$ cat config.mk
export PLATFORM = ihp-sg13g2
export DESIGN_NAME = if_fetch_align
export DESIGN_NICKNAME = d
export VERILOG_FILES = /design/src/rtl/m0_pkg.sv /design/src/rtl/hw_queue.sv /design/src/rtl/if_fetch_align.sv
export SDC_FILE = /design/constraint.sdc
export NUM_CORES = 1
export LEC_CHECK = 0
export BUFFER_PORTS_ARGS = -buffer_cell sg13g2_buf_2
export CAP_MARGIN = 25
export CORE_MARGIN = 20
export CORE_UTILIZATION = 53
export CTS_CLUSTER_DIAMETER = 50
export CTS_CLUSTER_SIZE = 6
export DETAILED_ROUTE_END_ITERATION = 8
export PLACE_DENSITY = 0.79
export SETUP_SLACK_MARGIN = 0.3
export SLEW_MARGIN = 40
export SYNTH_ARGS = -nofsm -noshare
export SYNTH_HDL_FRONTEND = slang
export SYNTH_HIERARCHICAL = 1
export SYNTH_SLANG_ARGS = --single-unit
$ cat constraint.sdc
create_clock -name clk -period 2.5 [get_ports clk]
set_input_delay 0.5 -clock clk [delete_from_list [all_inputs] [get_ports clk]]
set_output_delay 0.5 -clock clk [all_outputs]
set_load 0.01 [all_outputs]
$ cat src/rtl/m0_pkg.sv
// Shared types and constants for the Cortex-M0 fetch/align stage.
// Thumb-2 length prefixes, multi-cycle opcode masks and the align FSM states.
package m0_pkg;

    localparam logic [4:0] THUMB32_PREFIX_A = 5'b11101;
    localparam logic [4:0] THUMB32_PREFIX_B = 5'b11110;
    localparam logic [4:0] THUMB32_PREFIX_C = 5'b11111;

    localparam logic [15:0] LDMSTM_MASK   = 16'hF000;
    localparam logic [15:0] LDMSTM_MATCH  = 16'hC000;
    localparam logic [15:0] PUSHPOP_MASK  = 16'hF600;
    localparam logic [15:0] PUSHPOP_MATCH = 16'hB400;

    localparam logic [31:0] PC_READ_OFFSET = 32'd4;

    typedef enum logic {
        RUN   = 1'b0,
        MULTI = 1'b1
    } fa_state_e;

    function automatic logic is_thumb32(input logic [15:0] hw);
        return (hw[15:11] == THUMB32_PREFIX_A) ||
               (hw[15:11] == THUMB32_PREFIX_B) ||
               (hw[15:11] == THUMB32_PREFIX_C);
    endfunction

    function automatic logic is_multiple(input logic [15:0] hw);
        return ((hw & LDMSTM_MASK) == LDMSTM_MATCH) ||
               ((hw & PUSHPOP_MASK) == PUSHPOP_MATCH);
    endfunction

endpackage

$ cat src/rtl/hw_queue.sv
// Circular halfword FIFO: pushes and pops of 0, 1 or 2 entries per cycle.
// Callers guarantee no overflow/underflow; flush empties it in one cycle.
module hw_queue #(
    parameter int DEPTH = 4
) (
    input  logic                       clk,
    input  logic                       rst,
    input  logic                       flush_i,
    input  logic [1:0]                 push_cnt_i,
    input  logic [15:0]                push_lo_i,
    input  logic [15:0]                push_hi_i,
    input  logic [1:0]                 pop_cnt_i,
    output logic [15:0]                head0_o,
    output logic [15:0]                head1_o,
    output logic [$clog2(DEPTH+1)-1:0] count_o
);

    localparam int AW = $clog2(DEPTH);
    localparam int CW = $clog2(DEPTH + 1);

    logic [15:0]   mem_q [DEPTH];
    logic [AW-1:0] rd_q, rd_d, wr_q, wr_d;
    logic [AW-1:0] rd_nxt, wr_nxt;
    logic [CW-1:0] cnt_q, cnt_d;

    function automatic logic [AW-1:0] adv(input logic [AW-1:0] p,
                                          input logic [1:0]    n);
        int s;
        s = int'(p) + int'(n);
        if (s >= DEPTH) s = s - DEPTH;
        return AW'(s);
    endfunction

    assign rd_nxt  = adv(rd_q, 2'd1);
    assign wr_nxt  = adv(wr_q, 2'd1);
    assign head0_o = mem_q[rd_q];
    assign head1_o = mem_q[rd_nxt];
    assign count_o = cnt_q;

    always_comb begin
        rd_d  = adv(rd_q, pop_cnt_i);
        wr_d  = adv(wr_q, push_cnt_i);
        cnt_d = cnt_q + CW'(push_cnt_i) - CW'(pop_cnt_i);
        if (flush_i) begin
            rd_d  = '0;
            wr_d  = '0;
            cnt_d = '0;
        end
    end

    always_ff @(posedge clk) begin
        if (rst) begin
            rd_q  <= '0;
            wr_q  <= '0;
            cnt_q <= '0;
        end else begin
            rd_q  <= rd_d;
            wr_q  <= wr_d;
            cnt_q <= cnt_d;
        end
    end

    always_ff @(posedge clk) begin
        if (!flush_i) begin
            if (push_cnt_i != 2'd0) mem_q[wr_q]   <= push_lo_i;
            if (push_cnt_i == 2'd2) mem_q[wr_nxt] <= push_hi_i;
        end
    end

endmodule

$ cat src/rtl/if_fetch_align.sv
// Fetch/align stage: word fetches into a halfword queue, Thumb 16/32 issue,
// branch flush with stale-ack drop, and the LDM/STM/PUSH/POP hold protocol.
module if_fetch_align
    import m0_pkg::*;
#(
    parameter logic [31:0] RESET_PC  = 32'h0000_0000,
    parameter int          QDEPTH_HW = 4
) (
    input  logic        clk,
    input  logic        rst,
    output logic        imem_req_out,
    output logic [31:0] imem_addr_out,
    input  logic        imem_ack_in,
    input  logic [31:0] imem_rdata_in,
    input  logic        stall_in,
    input  logic        branch_valid_in,
    input  logic [31:0] branch_target_in,
    input  logic        multiple_done_in,
    output logic        valid_out,
    output logic [15:0] instruction16_out,
    output logic [31:0] instruction32_out,
    output logic        is32_out,
    output logic [31:0] pc_real_out,
    output logic        multiple_pulse_out,
    output logic        multiple_stable_out
);

    localparam int CW = $clog2(QDEPTH_HW + 1);

    fa_state_e state_q, state_d;

    logic        req_q, req_d;
    logic [31:0] addr_q, addr_d;
    logic [31:0] fetch_pc_q, fetch_pc_d;
    logic [31:0] head_pc_q, head_pc_d;
    logic        skip_q, skip_d;
    logic        drop_q, drop_d;

    logic        valid_q, valid_d;
    logic [15:0] i16_q, i16_d;
    logic [31:0] i32_q, i32_d;
    logic        is32_q, is32_d;
    logic [31:0] pc_real_q, pc_real_d;
    logic        mpulse_q, mpulse_d;
    logic        mstable_q, mstable_d;

    logic [15:0]   q_head0, q_head1;
    logic [CW-1:0] q_count;
    logic [1:0]    push_cnt, pop_cnt;
    logic [15:0]   push_lo;

    logic flush, accept, room;
    logic hw0_is32, hw0_multi, have_instr, issue;
    logic unused_tgt;

    assign unused_tgt = branch_target_in[0];

    hw_queue #(
        .DEPTH (QDEPTH_HW)
    ) u_queue (
        .clk        (clk),
        .rst        (rst),
        .flush_i    (flush),
        .push_cnt_i (push_cnt),
        .push_lo_i  (push_lo),
        .push_hi_i  (imem_rdata_in[31:16]),
        .pop_cnt_i  (pop_cnt),
        .head0_o    (q_head0),
        .head1_o    (q_head1),
        .count_o    (q_count)
    );

    assign flush      = branch_valid_in;
    assign accept     = req_q && imem_ack_in && !drop_q && !flush;
    assign room       = int'(q_count) <= QDEPTH_HW - 2;
    assign hw0_is32   = is_thumb32(q_head0);
    assign hw0_multi  = !hw0_is32 && is_multiple(q_head0);
    assign have_instr = hw0_is32 ? (q_count >= CW'(2))
                                 : (q_count >= CW'(1));
    assign issue      = (state_q == RUN) && !stall_in && !flush
                        && have_instr;

    assign pop_cnt  = !issue ? 2'd0 : (hw0_is32 ? 2'd2 : 2'd1);
    assign push_cnt = !accept ? 2'd0 : (skip_q ? 2'd1 : 2'd2);
    assign push_lo  = skip_q ? imem_rdata_in[31:16] : imem_rdata_in[15:0];

    // A redirect never cancels a bus transfer; its data is dropped instead.
    always_comb begin
        req_d      = req_q ? !imem_ack_in : (room && !flush);
        addr_d     = req_q ? addr_q : fetch_pc_q;
        drop_d     = req_q && !imem_ack_in && (drop_q || flush);
        fetch_pc_d = fetch_pc_q;
        skip_d     = skip_q;
        head_pc_d  = head_pc_q;
        if (flush) begin
            fetch_pc_d = {branch_target_in[31:2], 2'b00};
            skip_d     = branch_target_in[1];
            head_pc_d  = {branch_target_in[31:1], 1'b0};
        end else begin
            if (accept) begin
                fetch_pc_d = fetch_pc_q + 32'd4;
                skip_d     = 1'b0;
            end
            if (issue)
                head_pc_d = head_pc_q + (hw0_is32 ? 32'd4 : 32'd2);
        end
    end

    always_ff @(posedge clk) begin
        if (rst) state_q <= RUN;
        else     state_q <= state_d;
    end

    always_comb begin
        state_d = state_q;
        if (flush)
            state_d = RUN;
        else if (issue && hw0_multi)
            state_d = MULTI;
        else if (state_q == MULTI && !stall_in && multiple_done_in)
            state_d = RUN;
    end

    always_comb begin
        valid_d   = valid_q;
        i16_d     = i16_q;
        i32_d     = i32_q;
        is32_d    = is32_q;
        pc_real_d = pc_real_q;
        mpulse_d  = mpulse_q;
        mstable_d = mstable_q;
        if (flush) begin
            valid_d   = 1'b0;
            mpulse_d  = 1'b0;
            mstable_d = 1'b0;
        end else if (!stall_in) begin
            if (issue) begin
                valid_d   = 1'b1;
                i16_d     = q_head0;
                i32_d     = {q_head0, hw0_is32 ? q_head1 : 16'h0000};
                is32_d    = hw0_is32;
                pc_real_d = head_pc_q + PC_READ_OFFSET;
                mpulse_d  = hw0_multi;
                mstable_d = hw0_multi;
            end else begin
                valid_d  = 1'b0;
                mpulse_d = 1'b0;
                if (state_q != MULTI || multiple_done_in)
                    mstable_d = 1'b0;
            end
        end
    end

    always_ff @(posedge clk) begin
        if (rst) begin
            req_q      <= 1'b0;
            addr_q     <= '0;
            fetch_pc_q <= {RESET_PC[31:2], 2'b00};
            head_pc_q  <= {RESET_PC[31:1], 1'b0};
            skip_q     <= RESET_PC[1];
            drop_q     <= 1'b0;
            valid_q    <= 1'b0;
            i16_q      <= '0;
            i32_q      <= '0;
            is32_q     <= 1'b0;
            pc_real_q  <= '0;
            mpulse_q   <= 1'b0;
            mstable_q  <= 1'b0;
        end else begin
            req_q      <= req_d;
            addr_q     <= addr_d;
            fetch_pc_q <= fetch_pc_d;
            head_pc_q  <= head_pc_d;
            skip_q     <= skip_d;
            drop_q     <= drop_d;
            valid_q    <= valid_d;
            i16_q      <= i16_d;
            i32_q      <= i32_d;
            is32_q     <= is32_d;
            pc_real_q  <= pc_real_d;
            mpulse_q   <= mpulse_d;
            mstable_q  <= mstable_d;
        end
    end

    assign imem_req_out        = req_q;
    assign imem_addr_out       = addr_q;
    assign valid_out           = valid_q;
    assign instruction16_out   = i16_q;
    assign instruction32_out   = i32_q;
    assign is32_out            = is32_q;
    assign pc_real_out         = pc_real_q;
    assign multiple_pulse_out  = mpulse_q;
    assign multiple_stable_out = mstable_q;

endmodule

$ cat ihp-sg13g2_excerpts/config.mk
# From ihp-sg13g2/config.mk (excerpt)
# The design's config.mk overrides what is set with ?=.
export DONT_USE_CELLS += \
sg13g2_lgcp_1 \
sg13g2_sighold \
sg13g2_slgcp_1 \
sg13g2_dfrbp_2
export IO_PLACER_V ?= Metal2
export IO_PLACER_H ?= Metal3
export MIN_ROUTING_LAYER    ?= Metal2
export MAX_ROUTING_LAYER    ?= Metal5
$ cat ihp-sg13g2_excerpts/tech.lef
# From ihp-sg13g2/lef/sg13g2_tech.lef (excerpt)
LAYER Metal1
  TYPE ROUTING ;
  DIRECTION HORIZONTAL ;
  PITCH 0.42 ;
  WIDTH 0.16 ;
END Metal1
LAYER Metal2
  TYPE ROUTING ;
  DIRECTION VERTICAL ;
  PITCH 0.48 ;
  WIDTH 0.20 ;
END Metal2
LAYER Metal3
  TYPE ROUTING ;
  DIRECTION HORIZONTAL ;
  PITCH 0.42 ;
  WIDTH 0.20 ;
END Metal3
LAYER Metal4
  TYPE ROUTING ;
  DIRECTION VERTICAL ;
  PITCH 0.48 ;
  WIDTH 0.20 ;
END Metal4
LAYER Metal5
  TYPE ROUTING ;
  DIRECTION HORIZONTAL ;
  PITCH 0.42 ;
  WIDTH 0.20 ;
END Metal5
# From ihp-sg13g2/lef/sg13g2_stdcell.lef (excerpt)
SITE CoreSite
  CLASS CORE ;
  SIZE 0.48 BY 3.78 ;
END CoreSite
$ cat ihp-sg13g2_excerpts/setRC.tcl
# From ihp-sg13g2/setRC.tcl (excerpt)
# Resistance in kohm and capacitance in pF, per um of wire. Final timing uses extracted values instead.
set_layer_rc -layer Metal2 -resistance 2.53519E-03 -capacitance 1.69121E-04
set_layer_rc -layer Metal3 -resistance 1.54329E-03 -capacitance 1.82832E-04
set_layer_rc -layer Metal4 -resistance 6.31424E-04 -capacitance 1.66454E-04
set_layer_rc -layer Metal5 -resistance 6.84051E-04 -capacitance 8.57431E-05
set_wire_rc -signal -resistance 2.07259E-03 -capacitance 1.73072E-04
set_wire_rc -clock -resistance 2.48603E-03 -capacitance 1.44812E-04
$ cat ihp-sg13g2_excerpts/cells.lib
/* An excerpt, not the whole library; the values are those that the flow read. Cells: for some kinds
   of gate, the type with the most instances after synthesis (run 1). It also covers part of the
   worst setup path after synthesis (run 1). Some of that path's arcs have their delay table, with
   only the index points near the path's slews and loads. Where several tables fit an arc's edges,
   the slowest sets its delay; tables that set no delay on this path are left out. Further tables
   are examples, with their first few index points only. Everything else is left out. */
/* ihp-sg13g2/lib/sg13g2_stdcell_typ_1p20V_25C.lib */
library (sg13g2_stdcell_typ_1p20V_25C) {
  delay_model : table_lookup;
  capacitive_load_unit (1,pf);
  leakage_power_unit : "1pW";
  time_unit : "1ns";
  voltage_unit : "1V";
  input_threshold_pct_fall : 50;
  input_threshold_pct_rise : 50;
  nom_temperature : 25;
  nom_voltage : 1.2;
  output_threshold_pct_fall : 50;
  output_threshold_pct_rise : 50;
  slew_lower_threshold_pct_fall : 20;
  slew_lower_threshold_pct_rise : 20;
  slew_upper_threshold_pct_fall : 80;
  slew_upper_threshold_pct_rise : 80;
  operating_conditions (sg13g2_stdcell_typ_1p20V_25C) {
    process : 1;
    temperature : 25;
    voltage : 1.2;
  }
  lu_table_template (TIMING_DELAY_7x7ds1) {
    variable_1 : input_net_transition;
    variable_2 : total_output_net_capacitance;
  }
  power_lut_template (passive_POWER_7x1ds1) {
    variable_1 : input_transition_time;
  }
  cell (sg13g2_a21oi_1) {
    area : 9.072;
    cell_leakage_power : 114.477;
    pin (Y) {
      direction : "output";
      function : "!((A1*A2)+B1)";
      max_capacitance : 0.3;
    }
    pin (A1) {
      direction : "input";
      capacitance : 0.00301392;
    }
    pin (A2) {
      direction : "input";
      capacitance : 0.00304949;
    }
    pin (B1) {
      direction : "input";
      capacitance : 0.00287829;
    }
  }
  cell (sg13g2_dfrbpq_1) {
    area : 48.9888;
    cell_leakage_power : 510.516;
    pin (Q) {
      direction : "output";
      function : "IQ";
      max_capacitance : 0.3;
      timing () {
        related_pin : "CLK";
        timing_sense : non_unate;
        timing_type : rising_edge;
        cell_rise (TIMING_DELAY_7x7ds1) {
          index_1 ("0.0186, 0.0966, 0.174");
          index_2 ("0.001, 0.0234, 0.039");
          values ( \
            "0.156312, 0.221556, 0.264872", \
            "0.193883, 0.259702, 0.303134", \
            "0.219552, 0.28525, 0.328671" \
          );
        }
      }
    }
    pin (CLK) {
      direction : "input";
      capacitance : 0.00276968;
      internal_power () {
        rise_power (passive_POWER_7x1ds1) {
          index_1 ("0.0186, 0.0966");
          values ( \
            "0.0110468, 0.0106605" \
          );
        }
      }
    }
    pin (D) {
      direction : "input";
      capacitance : 0.00141962;
    }
    pin (RESET_B) {
      direction : "input";
      capacitance : 0.00508666;
    }
    ff (IQ,IQN) {
      clear : "RESET_B'";
      clocked_on : "CLK";
      next_state : "D";
    }
  }
  cell (sg13g2_inv_1) {
    area : 5.4432;
    pin (Y) {
      direction : "output";
      function : "!(A)";
      max_capacitance : 0.3;
      timing () {
        related_pin : "A";
        timing_sense : negative_unate;
        timing_type : combinational;
        cell_rise (TIMING_DELAY_7x7ds1) {
          index_1 ("0.0186, 0.0966, 0.174");
          index_2 ("0.001, 0.0234, 0.039");
          values ( \
            "0.0205647, 0.0848969, 0.128137", \
            "0.0398334, 0.127379, 0.172342", \
            "0.0494593, 0.16103, 0.211237" \
          );
        }
      }
    }
    pin (A) {
      direction : "input";
      capacitance : 0.00286745;
    }
  }
  cell (sg13g2_mux2_1) {
    area : 18.144;
    cell_leakage_power : 246.339;
    pin (X) {
      direction : "output";
      function : "(!S*A0)+(S*A1)";
      max_capacitance : 0.3;
    }
    pin (A0) {
      direction : "input";
      capacitance : 0.00278055;
    }
    pin (A1) {
      direction : "input";
      capacitance : 0.00288461;
    }
    pin (S) {
      direction : "input";
      capacitance : 0.00505031;
    }
  }
  cell (sg13g2_mux4_1) {
    area : 38.1024;
    pin (X) {
      direction : "output";
      function : "(A0*(!S0*!S1))+(A1*(S0*!S1))+(A2*(!S0*S1))+(A3*(S0*S1))";
      max_capacitance : 0.3;
      timing () {
        related_pin : "S0";
        timing_sense : negative_unate;
        timing_type : combinational;
        when : "(A2 * !A3 * S1)";
        cell_fall (TIMING_DELAY_7x7ds1) {
          index_1 ("0.0966, 0.174, 0.3294");
          index_2 ("0.001, 0.0234, 0.039");
          values ( \
            "0.234428, 0.315231, 0.355565", \
            "0.259685, 0.3404, 0.380296", \
            "0.296848, 0.377372, 0.417106" \
          );
        }
      }
    }
    pin (A0) {
      direction : "input";
      capacitance : 0.0027824;
    }
    pin (A1) {
      direction : "input";
      capacitance : 0.00275974;
    }
    pin (A2) {
      direction : "input";
      capacitance : 0.00278105;
    }
    pin (A3) {
      direction : "input";
      capacitance : 0.00284281;
    }
    pin (S0) {
      direction : "input";
      capacitance : 0.00824878;
    }
    pin (S1) {
      direction : "input";
      capacitance : 0.00501805;
    }
  }
  cell (sg13g2_o21ai_1) {
    area : 9.072;
    pin (Y) {
      direction : "output";
      function : "!((A1+A2)*B1)";
      max_capacitance : 0.3;
      timing () {
        related_pin : "A2";
        timing_sense : negative_unate;
        timing_type : combinational;
        cell_rise (TIMING_DELAY_7x7ds1) {
          index_1 ("0.0186, 0.0966");
          index_2 ("0.001, 0.0234, 0.039");
          values ( \
            "0.0584838, 0.216364, 0.323736", \
            "0.0878974, 0.251992, 0.359716" \
          );
        }
      }
    }
    pin (A1) {
      direction : "input";
      capacitance : 0.00337155;
    }
    pin (A2) {
      direction : "input";
      capacitance : 0.0033406;
    }
    pin (B1) {
      direction : "input";
      capacitance : 0.00320963;
    }
  }
  cell (sg13g2_or3_1) {
    area : 12.7008;
    pin (X) {
      direction : "output";
      function : "(A+B+C)";
      max_capacitance : 0.3;
      timing () {
        related_pin : "C";
        timing_sense : positive_unate;
        timing_type : combinational;
        cell_rise (TIMING_DELAY_7x7ds1) {
          index_1 ("0.0186, 0.0966, 0.174, 0.3294");
          index_2 ("0.001, 0.0234, 0.039");
          values ( \
            "0.0563994, 0.122522, 0.165827", \
            "0.0926472, 0.159668, 0.203109", \
            "0.11542, 0.183625, 0.2273", \
            "0.147481, 0.219189, 0.262248" \
          );
        }
      }
    }
    pin (A) {
      direction : "input";
      capacitance : 0.00259423;
    }
    pin (B) {
      direction : "input";
      capacitance : 0.00252763;
    }
    pin (C) {
      direction : "input";
      capacitance : 0.00240308;
    }
  }
}
; ---- The excerpt's cells in the synthesized netlist (run 1)
[synth_cell_usage]
columns = cell_type, n, total_area_um2
row1 = dfrbpq_1, 233, 11414.4
row2 = a21oi_1, 158, 1433.4
row3 = mux2_1, 130, 2358.7
row4 = o21ai_1, 62, 562.5
row5 = mux4_1, 32, 1219.3
row6 = inv_1, 22, 119.8
row7 = or3_1, 2, 25.4
row8 = types not in the excerpt (33), 594, 5858.5
row9 = total, 1233, 22991.9

; ---- Slew, load and delay along the worst setup path after synthesis (run 1)
; No wires, ideal clock.
[synth_launch]
path_kind = register -> register
launch_clock_arrival_ns = 0.0000
[synth_arcs]
columns = cell_type, pins, edges, in_slew_ns, output_load_pF, arc_delay_ns, t_out_ns
row1 = dfrbpq_1, CLK->Q, rise->rise, 0.0000, 0.0023, 0.1511, 0.1511
row2 = buf_1, A->X, rise->rise, 0.0221, 0.0404, 0.1644, 0.3155
row3 = buf_2, A->X, rise->rise, 0.1723, 0.0983, 0.2620, 0.5774
row4 = mux4_1, S0->X, rise->fall, 0.2087, 0.0142, 0.3156, 0.8931
row5 = o21ai_1, A2->Y, fall->rise, 0.0749, 0.0055, 0.1122, 1.0052
row6 = or3_1, C->X, rise->rise, 0.0972, 0.0093, 0.1177, 1.1229
row7 = nand2_1, B->Y, rise->fall, 0.0500, 0.0059, 0.0664, 1.1893
row8 = nor2_1, B->Y, fall->rise, 0.0629, 0.0023, 0.0565, 1.2458
row9 = buf_1, A->X, rise->rise, 0.0468, 0.0138, 0.0992, 1.3450
row10 = buf_1, A->X, rise->rise, 0.0660, 0.0310, 0.1572, 1.5021
row11 = nand2_1, B->Y, rise->fall, 0.1345, 0.0059, 0.0913, 1.5935
row12 = inv_1, A->Y, fall->rise, 0.0651, 0.0171, 0.0881, 1.6816
row13 = xor2_1, A->X, rise->rise, 0.0827, 0.0051, 0.1266, 1.8082
row14 = xnor2_1, B->Y, rise->fall, 0.0742, 0.0116, 0.1088, 1.9170
row15 = o21ai_1, A2->Y, fall->rise, 0.0874, 0.0055, 0.1173, 2.0344
row16 = a21oi_1, A1->Y, rise->fall, 0.0991, 0.0030, 0.0790, 2.1134
row17 = nor3_1, B->Y, fall->rise, 0.0523, 0.0014, 0.0859, 2.1993
[synth_capture]
arrival_time_ns = 2.1993
t_required_ns = 2.3708
slack_ns = 0.1716

==> impl_metrics.py, run 1 <==
metrics = {
    "floorplanning": {
        "num_io_pins": 187,
        "row_count": 54,
        "initial_utilization_pct": 54.20,
        "die_w_um": 248.3,
        "n_tap_cell": 0,
        "die-area_mm2": 0.06164,
        "core-area_mm2": 0.04242,
        "die_y_um": 248.3,
    },
    "detailed_routing": {
        "wirelength_mm": 45.53,
        "ant_nets": 0,
        "avgViaCountPerCell": 5.731,
        "vias": 9828,
        "routedLengthmetal2_mm": 25.82,
        "avgRoutedWirePerCell_um": 26.55,
        "drc": 0,
        "drt_iter0_drc": 513,
        "first_pass_iters": 4,
        "dr_wl_metal4_mm": 1.551,
        "wl_metal3_mm": 18.15,
    },
    "power": {
        "clkPwrFrac_pct": 41.0,
        "total_power_mw": 10.73,
        "power_switching_mw": 1.810,
        "p_leak_nw": 1062,
        "ir_drop_v": 0.008334,
        "seqPwrFrac_pct": 51.8,
        "power_density_mw_per_mm2": 375.4,
        "combPwrFrac_pct": 7.2,
        "p_int_mw": 8.920,
        "swShare_pct": 16.87,
    },
    "timing": {
        "tightest_slew_ns": 0.4152,
        "whs_ns": 0.2905,
        "relSlewSlack_pct": 83.44,
        "setup_violations": 0,
        "fin_crit_sh_pct": 83.52,
        "fmax_mhz": 479.0,
        "rsz0062_at_grt": "true",
        "drv_fanout": 0,
        "hold_viol": 0,
        "period_minus_slack_ns": 2.088,
        "drv_slew": 0,
        "fin_skew_ns": 0.008537,
        "finalSetupTns_ns": 0,
    },
    "run_status": {
        "status": "finished, final reports clean",
    },
    "critical_path": {
        "crit_buf_inv": 1,
        "startpoint_type": "register",
        "arrival_ns": 2.26,
        "cpMostUsedCell": "o21ai_1",
        "crit_family": "simple AND/OR/NAND/NOR gates",
        "end_kind": "register",
        "critical_path.max_stage_delay_ns": 0.32,
        "cp.required_ns": 2.67,
        "crit_fanout": 6,
        "critPathKind": "reg -> reg",
        "path_cells": "mux4_1 -> o21ai_1 -> or3_1 -> nand2_2 -> nor2_2 -> nand2_1 -> inv_1 -> xor2_1 -> xnor2_1 -> o21ai_1 -> a21oi_1 -> nor3_1",
        "slowest_stage": "mux4_1",
    },
    "finish": {
        "layout_commonest_cell": "tiehi",
        "n_fill_cell": 1957,
        "final_cells": 1715,
        "syn_to_final_growth_pct": 24.32,
        "antenna_cells": 0,
        "drive_gt1_share_pct": 16.27,
        "fin_nets": 1771,
        "multi_input_area_mm2": 0.01026,
        "mostFrequentLayoutCells": "tiehi (233), dfrbpq_1 (231), buf_2 (192)",
        "final_area_mm2": 0.02858,
        "register_area_mm2": 0.01142,
    },
    "min_path": {
        "hold_class": "reg -> reg",
    },
    "clock_tree": {
        "cts_buffers": 51,
        "root_buffer": "buf_8",
        "cts.htree.levels": 3,
        "cts.clk_slew.worst_paths_ns": 0.02,
        "cts_tree": "done",
        "cts_max_path_buffers": 3,
        "cts.sinks": 233,
        "worstSkewPairLatency_ns": 0.31,
        "hold_buffers": 0,
    },
    "synthesis": {
        "synth_seq_cells": 233,
        "ys_warn_count": 4,
        "netlist-cell-type-count": 40,
        "yosysTopAreaCell": "dfrbpq_1",
        "yosysSeqAreaShare_pct": 49.65,
        "syn_area_mm2": 0.02299,
        "synthTopCellsByArea": "dfrbpq_1 (50%), mux2_1 (10%), a21oi_1 (6.2%), mux4_1 (5.3%), nand2_1 (3.9%)",
        "netlist.area_leader.share_pct": 49.65,
        "avgSynthCellArea_um2": 18.65,
        "syn-instance-count": 1233,
    },
    "global_routing": {
        "grt_pass1_wl_mm": 69.45,
        "grt_max_degree": 9,
        "antenna_found_initial": 0,
        "grtUsageTotal_pct": 9.585,
        "first_global_vias": 10100,
        "grt_remaining_overflow": 0,
    },
    "flow_run": {
        "cap_violations": 0,
    },
    "placement": {
        "dp.cells": 1642,
        "io_buffers": 182,
        "place_hpwl_mm": 35.52,
        "place_area_mm2": 0.02602,
        "place.gp.congestion": 0.5186,
    },
}
[per-stage QoR]
step                worst slack, ns  util [%]
global placement             0.2778     61.34
finish                       0.4121     67.38
global route                 0.2367     67.38
CTS                          0.3129     67.23
floorplan                    0.3024         -
detailed placement           0.1234     61.34
[final cells by class]
cell class / instances / area share [%]
Clock buffer: 59 / 8.525
Timing Repair Buffer: 301 / 9.026
Inverter: 22 / 0.4189
Sequential cell: 233 / 39.95
Clock inverter: 8 / 0.1841
Tie cell: 236 / 5.992
Multi-Input combinational cell: 856 / 35.91
[routing by layer]
metal	track usage (%)	up-vias	part of all wire, %
Metal1	-	5188	-
Metal5	0	-	0.026
Metal3	13.75	219	40
Metal4	0.3825	2	3.4
Metal2	25.56	4419	57
[cells by family after synthesis]
family	Yosys count	synth area share [%]
compound gates	231	9.272
xor+xnor	91	5.745
buf+inv	141	5.658
flops	233	49.65
mux	163	15.65
other cells	3	0.09470
simple gates	371	13.94
[worst reg2reg max path, stage delays in order, from the launching register on]
cell and delay [ns]:
dfrbpq_2 0.26, mux4_1 0.32, o21ai_1 0.16, or3_1 0.15
nand2_2 0.11, nor2_2 0.09, nand2_1 0.08, inv_1 0.11
xor2_1 0.14, xnor2_1 0.12, o21ai_1 0.17, a21oi_1 0.10
nor3_1 0.13
[cells in the mapped netlist (all sizes together)]
cell / n
dfrbpq: 233
a21oi: 158
mux2: 131
nand2: 124
buf: 119
nor2: 75
o21ai: 62
xnor2: 52
nand2b: 41
nand3: 40
xor2: 39
mux4: 32
nor3: 26
inv: 22
nand4: 19
nor2b: 11
and4: 7
or2: 7
nor4: 6
a21o: 5
and2: 5
and3: 5
a22oi: 4
or3: 3
a221oi: 2
nand3b: 2
tiehi: 2
tielo: 1
[power groups by stage]
stage          registers [mW]  logic (mW)  clock network [mW]
4_1_cts                  5.56       0.760                4.43
6_report                 5.56       0.771                4.40
3_3_place_gp             5.58       0.733                   0
2_1_floorplan            5.54       0.566                   0
3_5_place_dp             5.59       0.747                   0
5_1_grt                  5.58       0.846                4.58
[registers in the layout, indices dropped and copies added (netlist names), 2 cells and up]
signal	flops
fetch_pc_q	30
instruction32_out	16
imem_addr_out	30
head_pc_q	31
u_queue/rd_q	2
instruction16_out	16
pc_real_out	31
u_queue/count_o	3
u_queue/mem_q	64
u_queue/wr_q	2
[path summary, 6_finish.rpt]
path | from | end | slack, ns | cells past startpoint
setup / recovery | u_queue/rd_q[0]$_SDFF_PP0_ | u_queue/count_o[2]$_SDFF_PP0_ | 0.41 | 12
hold / removal | instruction32_out[15]$_SDFFE_PP0P_ | instruction32_out[15]$_SDFFE_PP0P_ | 0.29 | 2
setup reg to reg | u_queue/rd_q[0]$_SDFF_PP0_ | u_queue/count_o[2]$_SDFF_PP0_ | 0.41 | 12
hold reg to reg | instruction32_out[15]$_SDFFE_PP0P_ | instruction32_out[15]$_SDFFE_PP0P_ | 0.29 | 2
[repair_timing]
action                                  in CTS  in global routing
endpoints found under the setup margin      16                 23
resized for setup                            2                  6
setup buffers                                1                  5
pin swaps                                    0                  1
(Power assumes the default switching activity.)
==> run 2, diff against run 1 <==
==> constraint.sdc (replaced) <==
create_clock -name clk -period 1.9 [get_ports clk]
set_input_delay 0.38 -clock clk [delete_from_list [all_inputs] [get_ports clk]]
set_output_delay 0.38 -clock clk [all_outputs]
set_load 0.01 [all_outputs]
==> impl_metrics.py, run 2 (synthesis gave the netlist of run 1 again) <==
metrics = {
    "critical_path": {
        "critPathKind": "reg -> reg",
        "critical_path.max_stage_delay_ns": 0.25,
        "cp.required_ns": 2.09,
        "critPathLaunch": "u_queue/rd_q[0]$_SDFF_PP0_",
        "path_cells": "buf_8 -> mux4_1 -> o21ai_1 -> or3_1 -> nand2_2 -> buf_1 -> buf_1 -> buf_1 -> buf_1 -> buf_1 -> buf_1 -> buf_1 -> buf_2 -> buf_2 -> buf_2 -> buf_2 -> buf_2 -> a21oi_2",
        "crit_family": "buffers and inverters",
        "r2r_slack_ns": -0.07,
        "cpMostUsedCell": "buf_1",
        "rr_endpoint": "valid_out$_SDFFE_PP0N_",
        "arrival_ns": 2.16,
        "crit_buf_inv": 13,
        "r2r-start": "u_queue/rd_q[0]$_SDFF_PP0_",
        "ff2ff_path_depth": 18,
        "startpoint_type": "register",
        "crit_fanout": 8,
        "slowest_stage": "mux4_1",
        "end_kind": "register",
    },
    "clock_tree": {
        "cts.htree.levels": 3,
        "cts_max_path_buffers": 3,
        "cts.sinks": 233,
        "worstSkewPairLatency_ns": 0.32,
        "cts.clk_slew.worst_paths_ns": 0.03,
        "cts_buffers": 52,
        "hold_buffers": 0,
        "cts_tree": "done",
        "root_buffer": "buf_8",
    },
    "detailed_routing": {
        "drt_iter0_drc": 998,
        "wirelength_mm": 55.77,
        "vias": 11280,
        "avgRoutedWirePerCell_um": 30.41,
        "drc": 0,
        "first_pass_iters": 5,
        "avgViaCountPerCell": 6.151,
        "ant_nets": 0,
    },
    "global_routing": {
        "grt_use_metal2_pct": 29.16,
        "grt_use_metal4_pct": 0.3400,
        "grtUsagemetal3_pct": 14.84,
        "grt_max_degree": 9,
        "grt_remaining_overflow": 0,
        "grt-busiest-layer": "Metal2",
        "first_global_vias": 10760,
        "grtUsageTotal_pct": 10.68,
        "antenna_found_initial": 0,
        "grt_pass1_wl_mm": 77.14,
    },
    "placement": {
        "place.gp.congestion": 0.5222,
        "place_hpwl_mm": 36.01,
        "io_buffers": 182,
        "pre_cts_ws_ns": -0.05374,
    },
    "min_path": {
        "min_path_cells": 2,
        "worstHoldStart": "rst",
        "holdPathEnd": "instruction16_out[0]$_SDFFE_PP0P_",
        "hold_class": "in -> reg",
    },
    "timing": {
        "hold_viol": 0,
        "period_minus_slack_ns": 1.966,
        "fin_crit_sh_pct": 103.5,
        "setup_violations": 20,
        "layout_setup_ws_ns": -0.06632,
        "drv_slew": 0,
        "rsz0062_at_grt": "true",
        "finalSetupTns_ns": -0.5797,
        "relSlewSlack_pct": 84.16,
        "fmax_mhz": 508.6,
        "fin_skew_ns": 0.01030,
        "whs_ns": 0.2693,
        "drv_fanout": 0,
        "tightest_slew_ns": 0.3972,
    },
    "flow_run": {
        "cap_violations": 0,
    },
    "power": {
        "p_leak_nw": 976.0,
        "ir_drop_v": 0.01829,
        "total_power_mw": 14.47,
        "power_density_mw_per_mm2": 457.1,
    },
    "floorplanning": {
        "core-area_mm2": 0.04242,
        "die_y_um": 248.3,
        "row_count": 54,
        "n_tap_cell": 0,
        "die-area_mm2": 0.06164,
        "initial_utilization_pct": 54.20,
        "die_w_um": 248.3,
        "num_io_pins": 187,
    },
    "finish": {
        "fin_nets": 1889,
        "layout_commonest_cell": "tiehi",
        "drive_gt1_share_pct": 26.12,
        "n_fill_cell": 1578,
        "top_register": "u_queue/mem_q",
        "antenna_cells": 0,
        "syn_to_final_growth_pct": 37.68,
        "register_area_mm2": 0.01142,
        "mostFrequentLayoutCells": "tiehi (233), dfrbpq_1 (229), buf_2 (206)",
        "multi_input_area_mm2": 0.01080,
        "largest_register_ffs": 64,
    },
    "run_status": {
        "violations": "negative setup slack",
        "status": "finished with violations",
    },
}
[run 2: cell type report]
cell class / instances / area share [%]
tie: 236 / 5.411
clock buffer: 59 / 7.698
inverter: 22 / 0.3955
multi-input combinational: 856 / 34.13
clock inverter: 10 / 0.2235
timing repair buffer: 418 / 16.06
sequential: 233 / 36.08
[run 2: how the worst max path moves through the flow]
stage                               endpoint  slack [ns]  cells after the start
2_1_floorplan  u_queue/count_o[2]$_SDFF_PP0_      -0.002                     16
4_1_cts           head_pc_q[15]$_SDFFE_PP0P_        0.12                     12
3_5_place_dp      head_pc_q[17]$_SDFFE_PP0P_       -0.05                     12
6_report              valid_out$_SDFFE_PP0N_       -0.07                     18
3_3_place_gp      head_pc_q[17]$_SDFFE_PP0P_        0.04                     12
5_1_grt                 state_q$_SDFFE_PP0P_       -0.17                     14
[run 2: report_power, final]
group | internal (mW) | switching [mW] | total, mW
clock | 4.09 | 1.77 | 5.87
sequential | 7.11 | 0.224 | 7.33
combinational | 0.676 | 0.594 | 1.27
[run 2: repair_timing]
action                     4_1_cts  5_1_grt
pin swaps                       54       63
setup endpoints to repair      154      178
setup buffers                   65       43
resized for setup              161      125
[run 2: metal layers]
metal   up-vias  share of wire, %  wire length (um)
Metal1     5443                 -                 -
Metal2     5273                54             30300
Metal3      563                38             21160
Metal4        2               7.7              4304
Metal5        -            0.0018                 1
[run 2: through the flow]
step                area (um2)  cells  util, %
detailed placement       26230   1657    61.83
finish                   31660   1834    74.62
global placement         26230   1657    61.83
floorplan                24920   1466        -
CTS                      30270   1791    71.36
global route             31660   1834    74.62
==> run 3, diff against run 2 <==
--- a/config.mk
+++ b/config.mk
@@ -5,14 +5,13 @@
 export SDC_FILE = /design/constraint.sdc
 export NUM_CORES = 1
 export LEC_CHECK = 0
-export BUFFER_PORTS_ARGS = -buffer_cell sg13g2_buf_2
 export CAP_MARGIN = 25
 export CORE_MARGIN = 20
-export CORE_UTILIZATION = 53
+export CORE_UTILIZATION = 35
 export CTS_CLUSTER_DIAMETER = 50
 export CTS_CLUSTER_SIZE = 6
 export DETAILED_ROUTE_END_ITERATION = 8
-export PLACE_DENSITY = 0.79
+export DONT_BUFFER_PORTS = 1
 export SETUP_SLACK_MARGIN = 0.3
 export SLEW_MARGIN = 40
 export SYNTH_ARGS = -nofsm -noshare
==> constraint.sdc (replaced) <==
create_clock -name clk -period 1.6 [get_ports clk]
set_input_delay 0.32 -clock clk [delete_from_list [all_inputs] [get_ports clk]]
set_output_delay 0.32 -clock clk [all_outputs]
set_load 0.01 [all_outputs]
==> impl_metrics.py, run 3 (synthesis gave the netlist of run 1 again) <==
metrics = {
    "timing": {
        "drv_fanout": 0,
        "fmax_mhz": 562.8,
        "fin_crit_sh_pct": 111.1,
        "whs_ns": 0.07349,
        "layout_setup_ws_ns": -0.1769,
        "hold_viol": 0,
        "relSlewSlack_pct": 84.76,
        "setup_violations": 102,
        "rsz0062_at_grt": "true",
        "finalSetupTns_ns": -7.108,
        "drv_slew": 0,
        "fin_skew_ns": 0.01093,
        "tightest_slew_ns": 0.3820,
        "period_minus_slack_ns": 1.777,
    },
    "finish": {
        "antenna_cells": 0,
        "layout_commonest_cell": "tiehi",
        "drive_gt1_share_pct": 20.35,
        "multi_input_area_mm2": 0.01077,
        "register_area_mm2": 0.01142,
        "fin_nets": 1742,
        "syn_to_final_growth_pct": 33.63,
        "final_area_mm2": 0.03072,
        "mostFrequentLayoutCells": "tiehi (233), dfrbpq_1 (231), a21oi_1 (137)",
        "largest_register_ffs": 64,
        "n_fill_cell": 3604,
        "top_register": "u_queue/mem_q",
    },
    "detailed_routing": {
        "avgViaCountPerCell": 5.693,
        "drc": 0,
        "wirelength_mm": 51.39,
        "drt_iter0_drc": 503,
        "ant_nets": 0,
        "avgRoutedWirePerCell_um": 30.32,
        "first_pass_iters": 4,
        "vias": 9650,
    },
    "placement": {
        "io_buffers": 0,
        "place.gp.congestion": 0.5609,
        "place_area_mm2": 0.02532,
        "place_hpwl_mm": 38.76,
        "pre_cts_ws_ns": -0.1775,
    },
    "power": {
        "swShare_pct": 17.47,
        "combPwrFrac_pct": 7.7,
        "p_int_mw": 14.14,
        "seqPwrFrac_pct": 50.7,
        "p_leak_nw": 2376,
        "power_switching_mw": 2.993,
        "clkPwrFrac_pct": 41.6,
        "ir_drop_v": 0.006776,
        "total_power_mw": 17.14,
        "power_density_mw_per_mm2": 557.7,
    },
    "critical_path": {
        "path_cells": "buf_8 -> mux4_1 -> o21ai_1 -> or3_1 -> buf_1 -> buf_2 -> nand3_1 -> buf_4 -> nor2_2 -> nand2b_1 -> buf_1 -> nand2_1 -> and3_1 -> nor3_1",
        "cp.required_ns": 1.80,
        "crit_fanout": 5,
        "arrival_ns": 1.98,
        "slowest_stage": "mux4_1",
        "critical_path.max_stage_delay_ns": 0.25,
        "cpMostUsedCell": "buf_1",
        "end_kind": "register",
        "startpoint_type": "register",
        "critPathKind": "reg -> reg",
    },
    "floorplanning": {
        "die_y_um": 296.3,
        "die_w_um": 296.3,
        "core-area_mm2": 0.06479,
        "n_tap_cell": 0,
        "row_count": 67,
        "initial_utilization_pct": 35.48,
        "die-area_mm2": 0.08780,
        "num_io_pins": 187,
    },
    "run_status": {
        "violations": "negative setup slack",
        "status": "finished with violations",
    },
    "global_routing": {
        "grt_max_degree": 90,
        "grt_pass1_wl_mm": 74.53,
        "grtUsageTotal_pct": 7.376,
        "grt_remaining_overflow": 0,
        "first_global_vias": 9887,
        "antenna_found_initial": 0,
    },
    "clock_tree": {
        "cts.htree.levels": 3,
        "cts_max_path_buffers": 3,
        "cts.sinks": 233,
        "hold_buffers": 0,
        "cts.clk_slew.worst_paths_ns": 0.02,
        "cts_tree": "done",
        "root_buffer": "buf_8",
        "cts_buffers": 55,
        "worstSkewPairLatency_ns": 0.33,
    },
    "min_path": {
        "hold_class": "in -> reg",
    },
    "flow_run": {
        "cap_violations": 0,
    },
}
run 3: changes by cell type in the layout (fill, tap and decap cells not counted), sizes merged:
cell,delta
buf,-148
inv,+9
run 3: repair_timing:
action                                  in CTS  in global routing
pin swaps                                   52                 45
setup buffers                               48                 39
hold endpoints to repair                     0                  0
gates resized for setup                    184                 93
endpoints found under the setup margin     181                204
run 3: worst max-delay path, delay by kind of cell (launching register included):
kind,cells,cell delay [ns]
flops,1,0.19
buf+inv,5,0.44
mux,1,0.25
compound gates,1,0.13
simple gates,7,0.64
run 3: final cells by class:
class	instances	share of cell area, %
Tie cell	236	5.575
Sequential cell	233	37.16
Inverter	22	0.3957
Clock inverter	19	0.4075
Multi-Input combinational cell	856	35.07
Timing Repair Buffer	268	13.31
Clock buffer	61	8.085
run 3: path summary, 6_finish.rpt:
check | slack [ns] | end | from | depth (start not counted)
min reg2reg | 0.31 | u_queue/mem_q[2][3]$_DFFE_PP_ | u_queue/mem_q[2][3]$_DFFE_PP_ | 2
max | -0.18 | u_queue/count_o[2]$_SDFF_PP0_ | u_queue/rd_q[0]$_SDFF_PP0_ | 14
max reg2reg | -0.18 | u_queue/count_o[2]$_SDFF_PP0_ | u_queue/rd_q[0]$_SDFF_PP0_ | 14
min | 0.07 | imem_addr_out[3]$_SDFFE_PP0N_ | rst | 1
run 3: metrics by stage:
stage,util (%),instances
after global placement,39.08,1528
after global routing,47.42,1695
final,47.42,1695
after floorplan,-,1466
after detailed placement,39.08,1528
after CTS,45.85,1656
run 3: per-layer routing:
metal,vias up,GRT usage [%],wire [um]
Metal5,-,0,18
Metal4,2,0.1845,988
Metal2,4358,18.57,28790
Metal1,5153,-,-
Metal3,137,11.49,21590
run 3: power by group through the flow:
stage          Combinational, mW  Sequential (mW)  Clock [mW]
3_5_place_dp                1.15             8.75           0
2_1_floorplan              0.906             8.66           0
6_report                    1.31             8.69        7.13
4_1_cts                     1.24             8.69        7.19
3_3_place_gp                1.12             8.74           0
5_1_grt                     1.43             8.73        7.44
